===== src/rtl/mem_burst_ctrl_fsm.sv =====
// Memory burst controller: accepts a read/write request in IDLE, issues N beats
// (single or BURST_LEN) with registered oe/we/addr_ofs/done/busy, then one RECOV cycle.
module mem_burst_ctrl_fsm #(
    parameter int BURST_LEN = 4,
    parameter bit WR_BURST  = 1'b1,
    localparam int CNT_W    = (BURST_LEN > 2) ? $clog2(BURST_LEN) : 1
) (
    input  logic             clk,
    input  logic             reset,
    input  logic             mem,
    input  logic             rw,
    input  logic             burst,
    output logic             oe,
    output logic             we,
    output logic [CNT_W-1:0] addr_ofs,
    output logic             done,
    output logic             busy,
    output logic [3:0]       state_dbg
);

    typedef enum logic [3:0] {
        IDLE  = 4'b0001,
        READ  = 4'b0010,
        WRITE = 4'b0100,
        RECOV = 4'b1000
    } state_t;

    localparam logic [CNT_W-1:0] LAST_BURST = CNT_W'(BURST_LEN - 1);

    state_t           state_q;
    state_t           state_n;
    logic [CNT_W-1:0] last_q;
    logic [CNT_W-1:0] last_n;
    logic [CNT_W-1:0] cnt_n;
    logic             beat_n;

    assign state_dbg = state_q;

    // addr_ofs doubles as the beat counter; last_q holds N-1 for the active transaction.
    always_comb begin
        state_n = IDLE;
        cnt_n   = '0;
        last_n  = last_q;
        case (state_q)
            IDLE: begin
                if (mem) begin
                    state_n = rw ? READ : WRITE;
                    last_n  = (burst && (rw || WR_BURST)) ? LAST_BURST : '0;
                end
            end
            READ, WRITE: begin
                if (addr_ofs == last_q) begin
                    state_n = RECOV;
                end else begin
                    state_n = state_q;
                    cnt_n   = addr_ofs + CNT_W'(1);
                end
            end
            RECOV: begin
                state_n = IDLE;
            end
            default: begin
                state_n = IDLE;
                last_n  = '0;
            end
        endcase
        beat_n = (state_n == READ) || (state_n == WRITE);
    end

    // Outputs are loaded from the look-ahead decode so they line up with the state they describe.
    always_ff @(posedge clk) begin
        if (reset) begin
            state_q  <= IDLE;
            last_q   <= '0;
            oe       <= 1'b0;
            we       <= 1'b0;
            addr_ofs <= '0;
            done     <= 1'b0;
            busy     <= 1'b0;
        end else begin
            state_q  <= state_n;
            last_q   <= last_n;
            oe       <= (state_n == READ);
            we       <= (state_n == WRITE);
            addr_ofs <= cnt_n;
            done     <= beat_n && (cnt_n == last_n);
            busy     <= (state_n != IDLE);
        end
    end

endmodule


===== config.mk =====
export PLATFORM = asap7
export DESIGN_NAME = mem_burst_ctrl_fsm
export DESIGN_NICKNAME = d
export VERILOG_FILES = /design/src/rtl/mem_burst_ctrl_fsm.sv
export SDC_FILE = /design/constraint.sdc
export NUM_CORES = 1
export LEC_CHECK = 0
export ABC_AREA = 0
export BUFFER_PORTS_ARGS = -buffer_cell BUFx2_ASAP7_75t_R
export CAP_MARGIN = 20
export CORE_MARGIN = 1.2
export CORE_UTILIZATION = 52
export CORNER = BC
export DETAILED_ROUTE_END_ITERATION = 6
export HOLD_SLACK_MARGIN = 10.0
export MAX_ROUTING_LAYER = M5
export PLACE_DENSITY = 0.75
export SYNTH_ARGS = -nofsm -noshare
export SYNTH_HDL_FRONTEND = slang
export SYNTH_SLANG_ARGS = --single-unit

===== constraint.sdc =====
# times in ps, capacitances in fF
create_clock -name clk -period 240 [get_ports clk]
set_input_delay 60 -clock clk [delete_from_list [all_inputs] [get_ports clk]]
set_output_delay 60 -clock clk [all_outputs]
set_load 0.5 [all_outputs]

---- Yosys cells after proc, flatten, opt, wreduce, memory -nomap -nowiden ----
Cells that the tools add are included.
word-level totals
  register bits ........................... 12
  bits of input ports ..................... 5
  output and inout bits ................... 10
  word-level logic and storage cells ...... 30
cells by class
  $add $sub $neg .......................... 1
  equal/unequal tests ..................... 9
  multiplexer cells ....................... 9
  reduce and logical (&&, ||, !) cells .... 4
operators with widths
  operator               count
  $eq A4 B2 Y1 const B   2
  $eq A4 B3 Y1 const B   2
  $mux W2                4
  $pmux W4 S2            1
  $mux W3                2
  $eq A2 B2 Y1           2
  $eq A4 B1 Y1 const B   1
  $eq A4 B4 Y1 const B   1
  $mux W4                1
  $ne A4 B1 Y1 const B   1
  $pmux W2 S2            1
  $reduce_or A3 Y1       1
  $add A2 B1 Y2 const B  1
  $reduce_or A2 Y1       1
  $logic_and A1 B1 Y1    1
  $logic_or A1 B1 Y1     1

---- Logic depth before layout (Yosys ltp) ----
Gate-level depths: netlist (run 1).
  word-level depth ........................ 6
  depth in mapped cells ................... 6
  mapped depth without buffers ............ 5

---- Worst setup path before layout (run 1) ----
OpenSTA, ideal clock, no wires.
  path kind ............................... input to register
  start ................................... input port mem
  end ..................................... register done
  setup time .............................. 14.7 ps
  arrival time ............................ 160.7 ps
  required time ........................... 225.3 ps
  setup slack ............................. 64.6 ps
  stages .................................. 5
  cell sequence ........................... INVx1 > OR4x2 > AO21x2 > OR5x1 > AOI22x1
on the way
  cells in the longest elaborated chain, start to end .. 5
  elaborated cells on any way between the ends .. 9
RTL lines
  what                                                 line  RTL
  start, declared                                      10    input logic mem,
  $mux W3                                              46    if (mem) begin
  $pmux W4 S2                                          44    case (state_q)
  $eq A4 B2 Y1 / $eq A4 B3 Y1 (equally long branches)  67    beat_n = (state_n == READ) || (state_n == WRITE);
  $logic_or A1 B1 Y1                                   67
  $logic_and A1 B1 Y1 (*)                              86    done <= beat_n && (cnt_n == last_n);
  end signal, assigned                                 86
  end, declared                                        16    output logic done,
Mark *: on every way between the ends. The rest lies on a longest branch, timed or not.
A chain may end at the register's enable or synchronous reset.

---- Worst setup path in the final report (run 1) ----
  start ................................... register state_q[1] (netlist: state_dbg[1])
  end ..................................... register done
on the way
  cells in the longest elaborated chain, start to end .. 6
  elaborated cells on any way between the ends .. 15
RTL lines
  what                                                 line  RTL
  start, declared                                      30    state_t state_q;
  start signal, assigned                               81    state_q <= state_n;
  $eq A4 B2 Y1 / $eq A4 B3 Y1 (equally long branches)  44
  $reduce_or A2 Y1                                     44
  $pmux W4 S2                                          44
  $eq A4 B2 Y1 / $eq A4 B3 Y1 (equally long branches)  67
  $logic_or A1 B1 Y1                                   67
  $logic_and A1 B1 Y1 (*)                              86
Marks and branches as above.

==> results of run 1 <==
## metrics by stage
step / instances / setup slack, ps / util, % / hold slack, ps
3_5_place_dp: 107 / 46.55 / 66.48 / 59.24
4_1_cts: 111 / 57.13 / 68.67 / 36.45
3_3_place_gp: 107 / 47.45 / 66.48 / 58.80
6_report: 111 / 56.36 / 68.67 / 36.92
2_1_floorplan: 69 / 64.62 / - / 54.73
5_1_grt: 111 / 52.75 / 68.67 / 35.90
## layer usage
metal	GRT usage (%)	share of wire [%]	vias to the layer above
M1	-	-	254
M2	10.01	38	298
M3	8.061	45	34
M4	2.098	11	12
M5	2.974	6.4	0
M6	-	0	0
M7	-	0	-
## synthesized netlist by cell type
library cell / number
INVx1: 12
DFFHQNx1: 10
AND2x2: 6
XOR2x2: 4
OR5x1: 3
XNOR2x2: 3
AND3x1: 2
AO21x1: 2
AOI21x1: 2
BUFx2: 2
BUFx6f: 2
NAND2x1: 2
OA211x2: 2
OA21x2: 2
OAI21x1: 2
OAI22x1: 2
OR3x1: 2
AND4x1: 1
AO21x2: 1
AOI22x1: 1
INVx2: 1
NAND2x2: 1
NAND3x1: 1
NOR2x1: 1
OR2x2: 1
OR4x2: 1
## cells by family after synthesis
family	after synthesis	synth area share (%)
AOI/OAI and AO/OA	14	18.44
xor gates and xnor gates	7	12.79
and+or+nand+nor	21	23.92
DFF	10	33.22
buffers and inverters	17	11.63
## final timing paths
path | end | slack (ps)
min | last_q[1]$_SDFF_PP0_ | 37
min reg2reg | state_dbg[2]$_SDFF_PP0_ | 59
max reg2reg | done$_SDFF_PP0_ | 56
max | done$_SDFF_PP0_ | 56
## power by group through the flow
stage,clock network [uW],logic (uW),registers [uW]
final,50.0,26.2,70.7
after global routing,52.7,27.7,70.9
after CTS,50.8,26.4,70.7
after detailed placement,0,26.4,72.8
after global placement,0,26.2,72.8
after floorplan,0,22.2,71.6
## cell type report
class	instances	share of cell area [%]
multi-input combinational	42	46.05
timing repair buffer	14	9.709
inverter	13	5.548
clock buffer	4	3.190
tap	28	7.767
sequential	10	27.74
## sequential cells by signal, summed over array words and instances, names as in the netlist
name       cells
state_dbg      4
addr_ofs       2
last_q         2
busy           1
done           1
==> results.sh, run 1 <==
export IMPL_p_sw_share_pct=26.61
export IMPL_rsz0062_at_grt="no"
export IMPL_grt_pass1_wl_um=241
export IMPL_grt_max_degree=7
export IMPL_cts_resized=0
export IMPL_ff_latch_area_sq_um=2.916
export IMPL_fmax_mhz=5445
export IMPL_cts_hold_buf=0
export IMPL_maxSlewHeadroom_pct=83.13
export IMPL_layout_common_cells="BUFx2 (17), INVx1 (12), DFFHQNx1 (10)"
export IMPL_wl_m3_um=63
export IMPL_overflow=0
export IMPL_dr_wl_m4_um=15
export IMPL_fin_nets=89
export IMPL_die_area_sq_um=42.35
export IMPL_final_area_sq_um=10.51
export IMPL_crit_family="simple AND/OR/NAND/NOR gates"
export IMPL_initial_core_util_pct=57.33
export IMPL_clkLatencyLatePin_ps=30
export IMPL_vias=598
export IMPL_drive_above_1_share_pct=48.19
export IMPL_synthToLayoutAreaGrowth_pct=19.77
export IMPL_hp_start="reset"
export IMPL_syn_area_sq_um=8.777
export IMPL_syn_instance_count=69
export IMPL_hold_violations=0
export IMPL_grt_usage_pct=6.086
export IMPL_yosysSeqAreaShare_pct=33.22
export IMPL_whs_path_depth=2
export IMPL_critPathMaxFanout=6
export IMPL_final_setup_viol_count=0
export IMPL_end_kind="flip-flop"
export IMPL_tns_ps=0
export IMPL_die_height_um=6.508
export IMPL_first_global_vias=563
export IMPL_power_uw=146.9
export IMPL_reg2reg_depth=5
export IMPL_clkPwrFrac_pct=34.1
export IMPL_fin_skew_ps=1.703
export IMPL_yosys_top_cells_area="DFFHQNx1 (33%), XOR2x2 (7.3%), AND2x2 (6.0%)"
export IMPL_dp_hpwl_um=120.7
export IMPL_viasPerCell=5.387
export IMPL_drt_iter0_drc=13
export IMPL_fin_crit_ps=183.6
export IMPL_r2r_start="state_dbg[1]$_SDFF_PP0_"
export IMPL_pwr_share_seq_pct=48.1
export IMPL_worst_setup_path_type="flip-flop to flip-flop"
export IMPL_cts_buffers=3
export IMPL_antenna_left=0
export IMPL_dr_pass1_iters=3
export IMPL_fillers=101
export IMPL_gp_congestion=0.5148
export IMPL_layout_commonest_cell="BUFx2"
export IMPL_cp_slowest_cell="DFFHQNx1"
export IMPL_synth_distinct_cells=26
export IMPL_dieWidth_um=6.508
export IMPL_final_max_slew_violation_count=0
export IMPL_wl_per_cell_um=1.270
export IMPL_cts_root_buf="BUFx2"
export IMPL_power_frac_comb_pct=17.9
export IMPL_tightestPinTransition_ps=53.99
export IMPL_yosysWarnings=1
export IMPL_avgSynthCellArea_sq_um=0.1272
export IMPL_worstSetupStartpoint="state_dbg[1]$_SDFF_PP0_"
export IMPL_fin_crit_sh_pct=76.52
export IMPL_cp_required_ps=261
export IMPL_ys_seq_elements=10
export IMPL_cap_violations=0
export IMPL_p_leak_uw=0.006395
export IMPL_ios=15
export IMPL_detail_route_wirelength_um=141
export IMPL_netSwitchingPower_uw=39.10
export IMPL_critical_path_cell_chain="NAND2x2, OR4x2, AO21x2, OR5x1, AOI22x1"
export IMPL_cts_setup_buffers=0
export IMPL_max_vdd_ir_drop_mv=2.416
export IMPL_clkSinkCount=10
export IMPL_placed_area_sq_um=10.18
export IMPL_arrival_ps=204
export IMPL_cts_htree_levels=1
export IMPL_antennaDiodeCount=0
export IMPL_synth_nets=74
export IMPL_start_kind="flip-flop"
export IMPL_cts_tree="built"
export IMPL_p_int_uw=107.8
export IMPL_yosysTopAreaCellShare_pct=33.22
export IMPL_cpPeakStageDelay_ps=60
export IMPL_crit_cells=5
export IMPL_route_detailed_drc=0
export IMPL_yosys_area_top_type="DFFHQNx1"
export IMPL_hold_class="input port to flip-flop"
export IMPL_clockBufferDepth=2
export IMPL_cts_clk_slew_worst_paths_ps=16
export IMPL_power_density_nw_per_um2=13980
export IMPL_core_area_sq_um=15.31
export IMPL_rows=14
export IMPL_outcome="finished, final reports clean"
export IMPL_multiInputGateArea_sq_um=4.841
export IMPL_cp_buffers_inverters=0
export IMPL_wl_m2_um=53
export IMPL_port_buffers=14
Note: power is estimated with default switching activity, not from simulation.
==> run 2: changes to the inputs <==
--- a/config.mk
+++ b/config.mk
@@ -5,7 +5,7 @@
 export SDC_FILE = /design/constraint.sdc
 export NUM_CORES = 1
 export LEC_CHECK = 0
-export ABC_AREA = 0
+export ABC_AREA = 1
 export BUFFER_PORTS_ARGS = -buffer_cell BUFx2_ASAP7_75t_R
 export CAP_MARGIN = 20
 export CORE_MARGIN = 1.2
==> constraint.sdc (replaced) <==
# times in ps, capacitances in fF
create_clock -name clk -period 190 [get_ports clk]
set_input_delay 47.5 -clock clk [delete_from_list [all_inputs] [get_ports clk]]
set_output_delay 47.5 -clock clk [all_outputs]
set_load 0.5 [all_outputs]
==> results.sh, run 2 <==
export IMPL_outcome="finished, final reports clean"
export IMPL_dr_pass1_iters=2
export IMPL_fin_crit_ps=157.7
export IMPL_cpPeakStageDelay_ps=51
export IMPL_clkPwrFrac_pct=26.9
export IMPL_tns_ps=0
export IMPL_cp_slowest_cell="DFFHQNx1"
export IMPL_power_uw=173.2
export IMPL_clockBufferDepth=2
export IMPL_dr_wl_m4_um=9
export IMPL_grt_pass1_wl_um=228
export IMPL_crit_family="flip-flops"
export IMPL_core_area_sq_um=15.10
export IMPL_cp_buffers_inverters=2
export IMPL_yosys_area_top_type="DFFHQNx1"
export IMPL_yosys_top_cells_area="DFFHQNx1 (34%), NOR2x1 (15%), INVx1 (6.6%)"
export IMPL_yosysWarnings=1
export IMPL_overflow=0
export IMPL_pwr_share_seq_pct=51.5
export IMPL_antennaDiodeCount=0
export IMPL_die_height_um=6.481
export IMPL_drt_iter0_drc=3
export IMPL_cts_hold_buf=0
export IMPL_viasPerCell=4.496
export IMPL_gp_congestion=0.4605
export IMPL_maxSlewHeadroom_pct=85.34
export IMPL_grt_usage_pct=5.761
export IMPL_layout_common_cells="BUFx2 (17), NOR2x1 (15), INVx1 (13)"
export IMPL_synthToLayoutAreaGrowth_pct=22.05
export IMPL_vias=517
export IMPL_yosysSeqAreaShare_pct=33.67
export IMPL_cp_required_ps=143
export IMPL_cts_resized=0
export IMPL_synth_common_cells="NOR2x1 (15), INVx1 (13), DFFHQNx1 (10)"
export IMPL_p_sw_share_pct=28.98
export IMPL_critical_path_cell_chain="INVx1, BUFx2"
export IMPL_final_max_slew_violation_count=0
export IMPL_cts_buffers=3
export IMPL_critPathMaxFanout=5
export IMPL_netSwitchingPower_uw=50.20
export IMPL_power_density_nw_per_um2=16390
export IMPL_hold_violations=0
export IMPL_fillers=82
export IMPL_clkLatencyLatePin_ps=28
export IMPL_crit_cells=2
export IMPL_fmax_mhz=6342
export IMPL_grt_max_degree=6
export IMPL_fin_skew_ps=1.250
export IMPL_multiInputGateArea_sq_um=4.870
export IMPL_final_setup_viol_count=0
export IMPL_rsz0062_at_grt="no"
export IMPL_arrival_ps=110
export IMPL_tightestPinTransition_ps=46.92
export IMPL_worst_setup_path_type="flip-flop to output pin"
export IMPL_syn_area_sq_um=8.661
export IMPL_max_vdd_ir_drop_mv=2.889
export IMPL_port_buffers=14
export IMPL_layout_commonest_cell="BUFx2"
export IMPL_fin_crit_sh_pct=82.99
export IMPL_antenna_left=0
export IMPL_cts_htree_levels=1
export IMPL_dp_hpwl_um=106
export IMPL_synth_nets=77
export IMPL_rows=14
export IMPL_detail_route_wirelength_um=119
export IMPL_cts_tree="built"
export IMPL_dieWidth_um=6.481
export IMPL_reg2reg_depth=6
export IMPL_ff_latch_area_sq_um=2.916
export IMPL_avgSynthCellArea_sq_um=0.1203
export IMPL_ys_seq_elements=10
export IMPL_power_frac_comb_pct=21.6
export IMPL_drive_above_1_share_pct=40.23
export IMPL_ios=15
export IMPL_clkSinkCount=10
export IMPL_p_int_uw=123.0
export IMPL_start_kind="flip-flop"
export IMPL_die_area_sq_um=42.00
export IMPL_cts_root_buf="BUFx2"
export IMPL_route_detailed_drc=0
export IMPL_end_kind="output pin"
export IMPL_ys_async_sr_fraction_pct=0
export IMPL_whs_path_depth=2
export IMPL_cts_setup_buffers=0
export IMPL_ys_flop_type="DFFHQNx1"
export IMPL_p_leak_uw=0.006282
export IMPL_fin_nets=94
export IMPL_syn_instance_count=72
export IMPL_synth_distinct_cells=18
export IMPL_yosysTopAreaCellShare_pct=33.67
export IMPL_synth_most_common_cell="NOR2x1"
export IMPL_largest_reg_flops=4
export IMPL_wl_m2_um=51
export IMPL_initial_core_util_pct=57.34
export IMPL_wl_m3_um=52
export IMPL_wl_per_cell_um=1.035
export IMPL_hold_class="input port to flip-flop"
export IMPL_cts_clk_slew_worst_paths_ps=13
export IMPL_first_global_vias=558
export IMPL_cap_violations=0
run 2: cell count changes in the layout (fill, tap and decap cells not counted), moves of 3 or more:
| cell | change |
|---|---|
| NAND2x1 | +4 |
| NOR2x2 | +3 |
| OR5x1 | -3 |
| NOR2x1 | +14 |
run 2: worst paths after layout:
| path | slack (ps) | to | startpoint |
|---|---|---|---|
| worst max register to register | 34 | done$_SDFF_PP0_ | state_dbg[2]$_SDFF_PP0_ |
| worst min register to register | 57 | last_q[1]$_SDFF_PP0_ | last_q[1]$_SDFF_PP0_ |
| worst min-delay path | 31 | last_q[0]$_SDFF_PP0_ | reset |
| worst max-delay path | 32 | state_dbg[2] | state_dbg[2]$_SDFF_PP0_ |
run 2: layer usage:
layer	part of all wire, %	up-vias	track usage (%)
M7	0	-	-
M6	0	0	-
M5	5.0	0	3.077
M4	7.6	11	1.499
M3	44	29	7.739
M2	43	240	9.574
M1	-	237	-
run 2: logic make-up (layout without fill, tap and decap cells):
logic type      Yosys count  after routing  share of synthesized area [%]
compound gates            7              7                          9.091
xor+xnor                  5              5                          9.428
buf+inv                  17             32                          10.10
flops                    10             10                          33.67
simple gates             33             33                          37.71
run 2: cell type report:
| class | count | share of cell area [%] |
|---|---|---|
| inverters | 15 | 6.897 |
| repair buffers | 14 | 9.655 |
| flip-flops and latches | 10 | 27.59 |
| multi-input cells | 45 | 46.07 |
| clock buffers | 3 | 2.069 |
| well taps | 28 | 7.724 |
run 2: power groups by stage:
stage	Clock, uW	Sequential (uW)	Combinational (uW)
global placement	0	91.7	37.7
detailed placement	0	91.8	37.8
global route	50.6	89.5	40.0
finish	46.6	89.3	37.3
CTS	47.1	89.3	37.9
floorplan	0	91.5	29.9
run 2: per-stage QoR:
stage / cell area [sq um] / hold WS, ps / std cells / util [%] / setup WS, ps
after global placement: 10.35 / 57.40 / 112 / 68.53 / 27.84
after global routing: 10.57 / 29.54 / 115 / 69.98 / 26.07
final: 10.57 / 30.63 / 115 / 69.98 / 32.31
after CTS: 10.57 / 30.41 / 115 / 69.98 / 31.37
after floorplan: 8.661 / 43.90 / 72 / - / 34.46
after detailed placement: 10.35 / 57.67 / 112 / 68.53 / 28.34
==> run 3: changes to the inputs <==
--- a/config.mk
+++ b/config.mk
@@ -5,7 +5,7 @@
 export SDC_FILE = /design/constraint.sdc
 export NUM_CORES = 1
 export LEC_CHECK = 0
-export ABC_AREA = 1
+export ABC_AREA = 0
 export BUFFER_PORTS_ARGS = -buffer_cell BUFx2_ASAP7_75t_R
 export CAP_MARGIN = 20
 export CORE_MARGIN = 1.2
==> constraint.sdc (replaced) <==
# times in ps, capacitances in fF
create_clock -name clk -period 152 [get_ports clk]
set_input_delay 38 -clock clk [delete_from_list [all_inputs] [get_ports clk]]
set_output_delay 38 -clock clk [all_outputs]
set_load 0.5 [all_outputs]
==> results.sh, run 3 (synthesis gave the netlist of run 1 again) <==
export IMPL_wl_m3_um=79
export IMPL_rows=14
export IMPL_dr_wl_m4_um=12
export IMPL_power_density_nw_per_um2=19820
export IMPL_hold_violations=0
export IMPL_reg2reg_slack_ps=-15
export IMPL_cpPeakStageDelay_ps=54
export IMPL_rsz0062_at_grt="yes"
export IMPL_synthToLayoutAreaGrowth_pct=42.86
export IMPL_viasPerCell=5.357
export IMPL_wl_per_cell_um=1.295
export IMPL_die_area_sq_um=42.35
export IMPL_grt_pass1_wl_um=291
export IMPL_crit_family="flip-flops"
export IMPL_grt_usage_pct=7.146
export IMPL_clkSinkCount=10
export IMPL_largest_reg_flops=4
export IMPL_cts_root_buf="BUFx2"
export IMPL_drt_iter0_drc=6
export IMPL_max_vdd_ir_drop_mv=4.175
export IMPL_fillers=77
export IMPL_final_setup_viol_count=4
export IMPL_dp_hpwl_um=142.5
export IMPL_grt_max_degree=7
export IMPL_final_area_sq_um=12.54
export IMPL_fin_crit_ps=167.1
export IMPL_p_int_uw=183.6
export IMPL_overflow=0
export IMPL_first_global_vias=674
export IMPL_cts_setup_buffers=0
export IMPL_p_leak_uw=0.009317
export IMPL_initial_core_util_pct=57.33
export IMPL_power_uw=248.5
export IMPL_worst_setup_path_type="flip-flop to flip-flop"
export IMPL_netSwitchingPower_uw=64.92
export IMPL_vias=691
export IMPL_fmax_mhz=5984
export IMPL_clkPwrFrac_pct=31.5
export IMPL_p_sw_share_pct=26.12
export IMPL_antennaDiodeCount=0
export IMPL_antenna_left=0
export IMPL_outcome="complete, but fails checks"
export IMPL_clockBufferDepth=2
export IMPL_die_height_um=6.508
export IMPL_cts_clk_slew_worst_paths_ps=15
export IMPL_drive_above_1_share_pct=65.35
export IMPL_critPathMaxFanout=5
export IMPL_ios=15
export IMPL_final_max_slew_violation_count=0
export IMPL_arrival_ps=188
export IMPL_dieWidth_um=6.508
export IMPL_pwr_share_seq_pct=44.5
export IMPL_cap_violations=0
export IMPL_cts_htree_levels=1
export IMPL_setup_slack_ps=-15.12
export IMPL_layout_common_cells="BUFx3 (21), BUFx2 (10), INVx1 (8)"
export IMPL_gp_congestion=0.4860
export IMPL_wl_m2_um=69
export IMPL_port_buffers=14
export IMPL_placed_area_sq_um=11.88
export IMPL_hold_class="input port to flip-flop"
export IMPL_clkLatencyLatePin_ps=29
export IMPL_fin_crit_sh_pct=109.9
export IMPL_detail_route_wirelength_um=167
export IMPL_cts_buffers=3
export IMPL_fin_nets=107
export IMPL_critical_path_cell_chain="XOR2x2, OA211x2, OR5x1, AOI22x1"
export IMPL_cts_tree="built"
export IMPL_fin_skew_ps=1.648
export IMPL_end_kind="flip-flop"
export IMPL_dr_pass1_iters=2
export IMPL_layout_commonest_cell="BUFx3"
export IMPL_core_area_sq_um=15.31
export IMPL_tightestPinTransition_ps=32.19
export IMPL_violations="setup timing"
export IMPL_cp_slowest_cell="DFFHQNx2"
export IMPL_maxSlewHeadroom_pct=89.94
export IMPL_start_kind="flip-flop"
export IMPL_cp_buffers_inverters=0
export IMPL_cp_required_ps=173
export IMPL_route_detailed_drc=0
export IMPL_power_frac_comb_pct=24.0
## run 3: metal layers
metal	track usage, %	vias up	part of all wire [%]
M1	-	290	-
M2	11.76	350	41
M3	10.65	38	47
M4	2.098	13	7.2
M5	2.256	0	3.6
M6	-	0	0
M7	-	-	0
## run 3: path summary, 6_finish.rpt
kind / end / depth (start not counted) / from
min: last_q[1]$_SDFF_PP0_ / 2 / reset
min reg2reg: state_dbg[2]$_SDFF_PP0_ / 3 / state_dbg[2]$_SDFF_PP0_
max: done$_SDFF_PP0_ / 4 / state_dbg[1]$_SDFF_PP0_
max reg2reg: done$_SDFF_PP0_ / 4 / state_dbg[1]$_SDFF_PP0_
## run 3: timing repair
item	4_1_cts	5_1_grt
resized for setup	7	9
gates cloned	0	0
hold buffers	0	0
pin swaps	4	2
endpoints found under the setup margin	9	12
## run 3: power groups by stage
stage	clock network (uW)	registers, uW	logic (uW)
after floorplan	0	113	35.0
after global placement	0	114	56.4
after detailed placement	0	114	57.0
after CTS	79.3	111	57.9
after global routing	81.9	111	62.7
final	78.3	111	59.7
## run 3: cell type report
class	count	area [sq um]	area share [%]
multi-input combinational	42	4.855	38.72
sequential	10	2.960	23.60
timing repair buffer	32	2.931	23.37
tap	28	0.8165	6.512
inverter	13	0.6415	5.116
clock buffer	4	0.3353	2.674
## run 3: stage by stage
| step | setup TNS (ps) | util [%] | hold WS (ps) | cells | setup WS [ps] |
|---|---|---|---|---|---|
| floorplan | -19.76 | - | 32.73 | 69 | -19.76 |
| global placement | -46.70 | 77.62 | 48.12 | 125 | -17.38 |
| detailed placement | -55.32 | 77.62 | 47.96 | 125 | -19.87 |
| CTS | -28.90 | 80.48 | 14.76 | 129 | -14.01 |
| global route | -59.39 | 81.90 | 14.78 | 129 | -19.06 |
| finish | -31.43 | 81.90 | 14.61 | 129 | -15.12 |
